`config.mk`:
```
export PLATFORM = asap7
export DESIGN_NAME = qspi_host_loader
export DESIGN_NICKNAME = d
export VERILOG_FILES = /design/src/rtl/qspi_host_loader.sv
export SDC_FILE = /design/constraint.sdc
export NUM_CORES = 1
export LEC_CHECK = 0
export BUFFER_PORTS_ARGS = -buffer_cell BUFx2_ASAP7_75t_R
export CELL_PAD_IN_SITES_DETAIL_PLACEMENT = 0
export CELL_PAD_IN_SITES_GLOBAL_PLACEMENT = 1
export CORE_MARGIN = 0.5
export CORE_UTILIZATION = 45
export CORNER = WC
export DETAILED_ROUTE_END_ITERATION = 7
export MAX_ROUTING_LAYER = M5
export PLACE_DENSITY = 0.83
export SLEW_MARGIN = 20
export SYNTH_ARGS = -nofsm -noshare
export SYNTH_HDL_FRONTEND = slang
export SYNTH_SLANG_ARGS = --single-unit
```
`constraint.sdc`:
```
# times in ps, capacitances in fF
create_clock -name clk100m -period 490 [get_ports clk100m]
set_input_delay 49 -clock clk100m [delete_from_list [all_inputs] [get_ports clk100m]]
set_output_delay 49 -clock clk100m [all_outputs]
set_load 3 [all_outputs]
```
`src/rtl/qspi_host_loader.sv`:
```
// Frame parser feeding the QSPI slave buffer RAM port-B loader.
// Frame: SYNC, addr, len, payload[len], xor(addr, len, payload); one en pulse per payload byte.
module qspi_host_loader #(
    parameter logic [7:0]  SYNC_BYTE = 8'hA5,
    parameter int unsigned EN_HIGH   = 2,
    parameter int unsigned EN_LOW    = 1,
    parameter int unsigned TIMEOUT   = 100000
) (
    input  logic       clk100m,
    input  logic       rst,
    input  logic [7:0] s_data,
    input  logic       s_valid,
    output logic       s_ready,
    output logic [7:0] addrin,
    output logic [7:0] datain,
    output logic       en,
    output logic       busy,
    output logic       done,
    output logic       err,
    output logic [1:0] err_code
);

    localparam int unsigned PhW   = 8;
    localparam int unsigned IdleW = $clog2(TIMEOUT + 1);

    typedef enum logic [2:0] {
        StHunt, StAddr, StLen, StData, StWrHi, StWrLo, StCsum
    } state_e;

    state_e           state_q, state_d;
    logic [7:0]       ptr_q, ptr_d;
    logic [7:0]       cnt_q, cnt_d;
    logic [7:0]       csum_q, csum_d;
    logic [7:0]       addrin_q, addrin_d;
    logic [7:0]       datain_q, datain_d;
    logic             en_q, en_d;
    logic             done_q, done_d;
    logic             err_q, err_d;
    logic [1:0]       err_code_q, err_code_d;
    logic [PhW-1:0]   phase_q, phase_d;
    logic [IdleW-1:0] idle_q, idle_d;
    logic             accept;
    logic             timed;

    // Backpressure while a write strobe is in flight; held low throughout reset.
    assign s_ready  = !rst && (state_q != StWrHi) && (state_q != StWrLo);
    assign accept   = s_valid && s_ready;
    assign timed    = (state_q == StAddr) || (state_q == StLen) ||
                      (state_q == StData) || (state_q == StCsum);
    assign busy     = (state_q != StHunt);
    assign addrin   = addrin_q;
    assign datain   = datain_q;
    assign en       = en_q;
    assign done     = done_q;
    assign err      = err_q;
    assign err_code = err_code_q;

    always_comb begin
        state_d    = state_q;
        ptr_d      = ptr_q;
        cnt_d      = cnt_q;
        csum_d     = csum_q;
        addrin_d   = addrin_q;
        datain_d   = datain_q;
        en_d       = en_q;
        done_d     = 1'b0;
        err_d      = 1'b0;
        err_code_d = err_code_q;
        phase_d    = phase_q;
        idle_d     = idle_q;

        case (state_q)
            StHunt: begin
                if (accept && s_data == SYNC_BYTE) state_d = StAddr;
            end
            StAddr: begin
                if (accept) begin
                    ptr_d   = s_data;
                    csum_d  = s_data;
                    state_d = StLen;
                end
            end
            StLen: begin
                if (accept) begin
                    cnt_d   = s_data;
                    csum_d  = csum_q ^ s_data;
                    state_d = (s_data == 8'h00) ? StCsum : StData;
                end
            end
            StData: begin
                if (accept) begin
                    addrin_d = ptr_q;
                    datain_d = s_data;
                    en_d     = 1'b1;
                    csum_d   = csum_q ^ s_data;
                    phase_d  = '0;
                    state_d  = StWrHi;
                end
            end
            StWrHi: begin
                if (phase_q == PhW'(EN_HIGH - 1)) begin
                    en_d    = 1'b0;
                    phase_d = '0;
                    state_d = StWrLo;
                end else begin
                    phase_d = phase_q + 1'b1;
                end
            end
            StWrLo: begin
                if (phase_q == PhW'(EN_LOW - 1)) begin
                    ptr_d   = ptr_q + 8'd1;
                    cnt_d   = cnt_q - 8'd1;
                    phase_d = '0;
                    state_d = (cnt_q == 8'd1) ? StCsum : StData;
                end else begin
                    phase_d = phase_q + 1'b1;
                end
            end
            StCsum: begin
                if (accept) begin
                    if (s_data == csum_q) begin
                        done_d = 1'b1;
                    end else begin
                        err_d      = 1'b1;
                        err_code_d = 2'b01;
                    end
                    state_d = StHunt;
                end
            end
            default: state_d = StHunt;
        endcase

        // An accepted byte in the timeout cycle takes precedence over the abort.
        if (accept) begin
            idle_d = '0;
        end else if (timed) begin
            if (idle_q == IdleW'(TIMEOUT - 1)) begin
                err_d      = 1'b1;
                err_code_d = 2'b10;
                idle_d     = '0;
                state_d    = StHunt;
            end else begin
                idle_d = idle_q + 1'b1;
            end
        end
    end

    always_ff @(posedge clk100m or posedge rst) begin
        if (rst) begin
            state_q    <= StHunt;
            ptr_q      <= '0;
            cnt_q      <= '0;
            csum_q     <= '0;
            addrin_q   <= '0;
            datain_q   <= '0;
            en_q       <= 1'b0;
            done_q     <= 1'b0;
            err_q      <= 1'b0;
            err_code_q <= '0;
            phase_q    <= '0;
            idle_q     <= '0;
        end else begin
            state_q    <= state_d;
            ptr_q      <= ptr_d;
            cnt_q      <= cnt_d;
            csum_q     <= csum_d;
            addrin_q   <= addrin_d;
            datain_q   <= datain_d;
            en_q       <= en_d;
            done_q     <= done_d;
            err_q      <= err_d;
            err_code_q <= err_code_d;
            phase_q    <= phase_d;
            idle_q     <= idle_d;
        end
    end

endmodule

```
==> flow_metrics.env <==
export IMPL_viasPerCell=6.93
export IMPL_cts_resized=0
export IMPL_dieArea_sq_um=169
export IMPL_pre_cts_ws_ps=25.2
export IMPL_wl_per_cell_microns=1.80
export IMPL_diodes=0
export IMPL_layout_min_cycle_time_ps=475
export IMPL_p_switching_uw=233
export IMPL_min_path_type="input pin to flop"
export IMPL_worst_endpoint_required_ps=547
export IMPL_cts_tree="built"
export IMPL_die_h_microns=13.0
export IMPL_insertion_delay_ps=93
export IMPL_critPathTopFamily="simple AND/OR/NAND/NOR gates"
export IMPL_cpPeakStageDelay_ps=129
export IMPL_syn_to_final_growth_pct=15.4
export IMPL_ys_ff_latch=73
export IMPL_slew_viol_final=0
export IMPL_finalInstanceArea_sq_um=74.7
export IMPL_whs_ps=8.63
export IMPL_fin_nets=594
export IMPL_dpl_hpwl_microns=874
export IMPL_numPortBuffers=33
export IMPL_row_count=44
export IMPL_end_kind="flop"
export IMPL_synthCells=465
export IMPL_numCtsBuffers=9
export IMPL_worst_slack_ps=14.7
export IMPL_combinationalPowerShare=0.438
export IMPL_cp_max_fo=16
export IMPL_grt_pass1_vias=4395
export IMPL_finalSetupViolCount=0
export IMPL_cts_root_buf="BUFx4"
export IMPL_path_cells="INVx1 > AND5x1 > OR2x2 > OAI21x1 > AOI22x1"
export IMPL_final_cell_mix="73 x DFFASRHQNx1, 73 x TIEHIx1, 62 x BUFx2, 49 x INVx1, 41 x AO21x1"
export IMPL_power_frac_clock=0.178
export IMPL_drtPass1Iterations=2
export IMPL_gr_total_overflow=0
export IMPL_placed_area_sq_um=72.2
export IMPL_finalPower_uw=611
export IMPL_ir_drop_uv=1910
export IMPL_setup_tns_final_ps=0
export IMPL_drt_initial_drc_count=64
export IMPL_synthArstFlopShare=1.00
export IMPL_gp_congestion=0.629
export IMPL_rsz0062_at_grt="no"
export IMPL_cellLeakagePower_uw=0.746
export IMPL_synth_area_sq_um=64.8
export IMPL_max_cap_violations=0
export IMPL_pwr_density_cell_nw_per_um2=8180
export IMPL_cts_sinks=73
export IMPL_synth_cell_types=39
export IMPL_p_int_uw=378
export IMPL_syn_area_per_cell_sq_um=0.139
export IMPL_ys_warnings_count=1
export IMPL_hold_violations=0
export IMPL_skew_ps=5.99
export IMPL_start_util=0.457
export IMPL_htree_levels=3
export IMPL_path_clk_slew_ps=33
export IMPL_track_usage=0.124
export IMPL_yosys_most_used_dff="DFFASRHQNx1"
export IMPL_drc=0
export IMPL_relSlewSlack=0.418
export IMPL_die_w_microns=13.0
export IMPL_io_pins=34
export IMPL_layout_drive_gt1_share=0.289
export IMPL_routed_wirelength_microns=1220
export IMPL_arrival_ps=533
export IMPL_grt_pass1_wl_microns=2030
export IMPL_fmax_mhz=2100
export IMPL_ant_nets=0
export IMPL_grt_max_degree=40
export IMPL_ys_seq_area_frac=0.427
export IMPL_p_sw_frac=0.381
export IMPL_slowest_stage="DFFASRHQNx1"
export IMPL_worst_pin_slew_ps=186
export IMPL_vias=4687
export IMPL_period_share=0.970
export IMPL_cts_buffer_depth=2
export IMPL_worst_setup_path_type="flop to flop"
export IMPL_crit_path_start_kind="flop"
export IMPL_status="completed"
export IMPL_coreArea_sq_um=142
export IMPL_cp_num_buf_inv=1
export IMPL_pwr_share_seq=0.384
-- per-stage QoR --
| stage | instances | utilization |
|---|---|---|
| after global routing | 676 | 0.527 |
| after floorplan | 537 | - |
| after CTS | 672 | 0.525 |
| after detailed placement | 654 | 0.509 |
| final | 676 | 0.527 |
| after global placement | 654 | 0.509 |
-- synth_stat cells (10+ instances only) --
library cell,count,area [sq um]
AOI22x1,10,1.46
DFFASRHQNx1,73,27.7
OR3x1,21,1.84
AND3x1,27,2.36
NOR2x1,27,2.36
OA21x2,35,3.57
BUFx2,19,1.39
AO21x1,41,3.59
AND2x2,21,1.84
OAI21x1,16,1.87
NAND2x1,32,2.80
INVx1,49,2.14
XOR2x2,14,2.25
-- sequential cells by signal, indices dropped and copies added (netlist names) --
| register | count |
|---|---|
| idle_q | 17 |
| phase_q | 8 |
| addrin | 8 |
| state_q | 3 |
| datain | 8 |
| en | 1 |
| err_code | 2 |
| ptr_q | 8 |
| csum_q | 8 |
| cnt_q | 8 |
| done | 1 |
| err | 1 |
-- timing repair --
item | 4_1_cts | 5_1_grt
hold buffers | 2 | 3
hold endpoints to repair | 2 | 5
endpoints found under the setup margin | 0 | 1
setup buffers | 0 | 1
-- layout make-up --
class / instances / area (sq um)
multi-input cells: 314 / 32.4
tie cells: 73 / 3.19
flip-flops and latches: 73 / 27.7
repair buffers: 62 / 4.53
inverters: 50 / 2.22
clock buffers: 16 / 2.10
fillers: 772 / 67.1
well taps: 88 / 2.57
-- layer usage --
layer,track usage,vias to the layer above,routed length (microns),share of wire
M1,-,1773,-,-
M2,0.213,2642,465,0.38
M3,0.195,226,643,0.53
M4,0.0190,46,69,0.057
M5,0.0378,0,38,0.031
M6,-,0,0,0
M7,-,-,0,0
-- power groups by stage --
stage / clock, uW / combinational (uW) / sequential [uW]
floorplan: 0 / 230 / 230
global placement: 0 / 262 / 237
detailed placement: 0 / 265 / 238
CTS: 111 / 266 / 235
global route: 115 / 281 / 238
finish: 109 / 268 / 234
-- final timing paths --
| check | from | end | slack [ps] | depth (start not counted) |
|---|---|---|---|---|
| min in group asynchronous | rst | csum_q[0] | 23 | 3 |
| min reg2reg | err_code[0] | err_code[0] | 85 | 1 |
| min | s_data[6] | csum_q[6] | 9 | 2 |
| max | state_q[1] | cnt_q[4] | 15 | 5 |
| max reg2reg | state_q[1] | cnt_q[4] | 15 | 5 |
| max in group asynchronous | rst | idle_q[2] | 396 | 3 |
-- logic make-up (layout without fill, tap and decap cells) --
family	Yosys count	count (layout)	synth area share
AOI/OAI and AO/OA	126	126	0.213
xor gates and xnor gates	15	15	0.0372
adders and majority gates	1	1	0.00203
buffers and inverters	77	128	0.0712
DFF	73	73	0.427
other	1	73	0.000676
and+or+nand+nor	172	172	0.249
-- worst reg2reg max path, stage delays in order, from the launching register on --
cell	delay, ps
DFFASRHQNx1	129
INVx1	62
AND5x1	83
OR2x2	92
OAI21x1	46
AOI22x1	29
(Power assumes the default switching activity.)
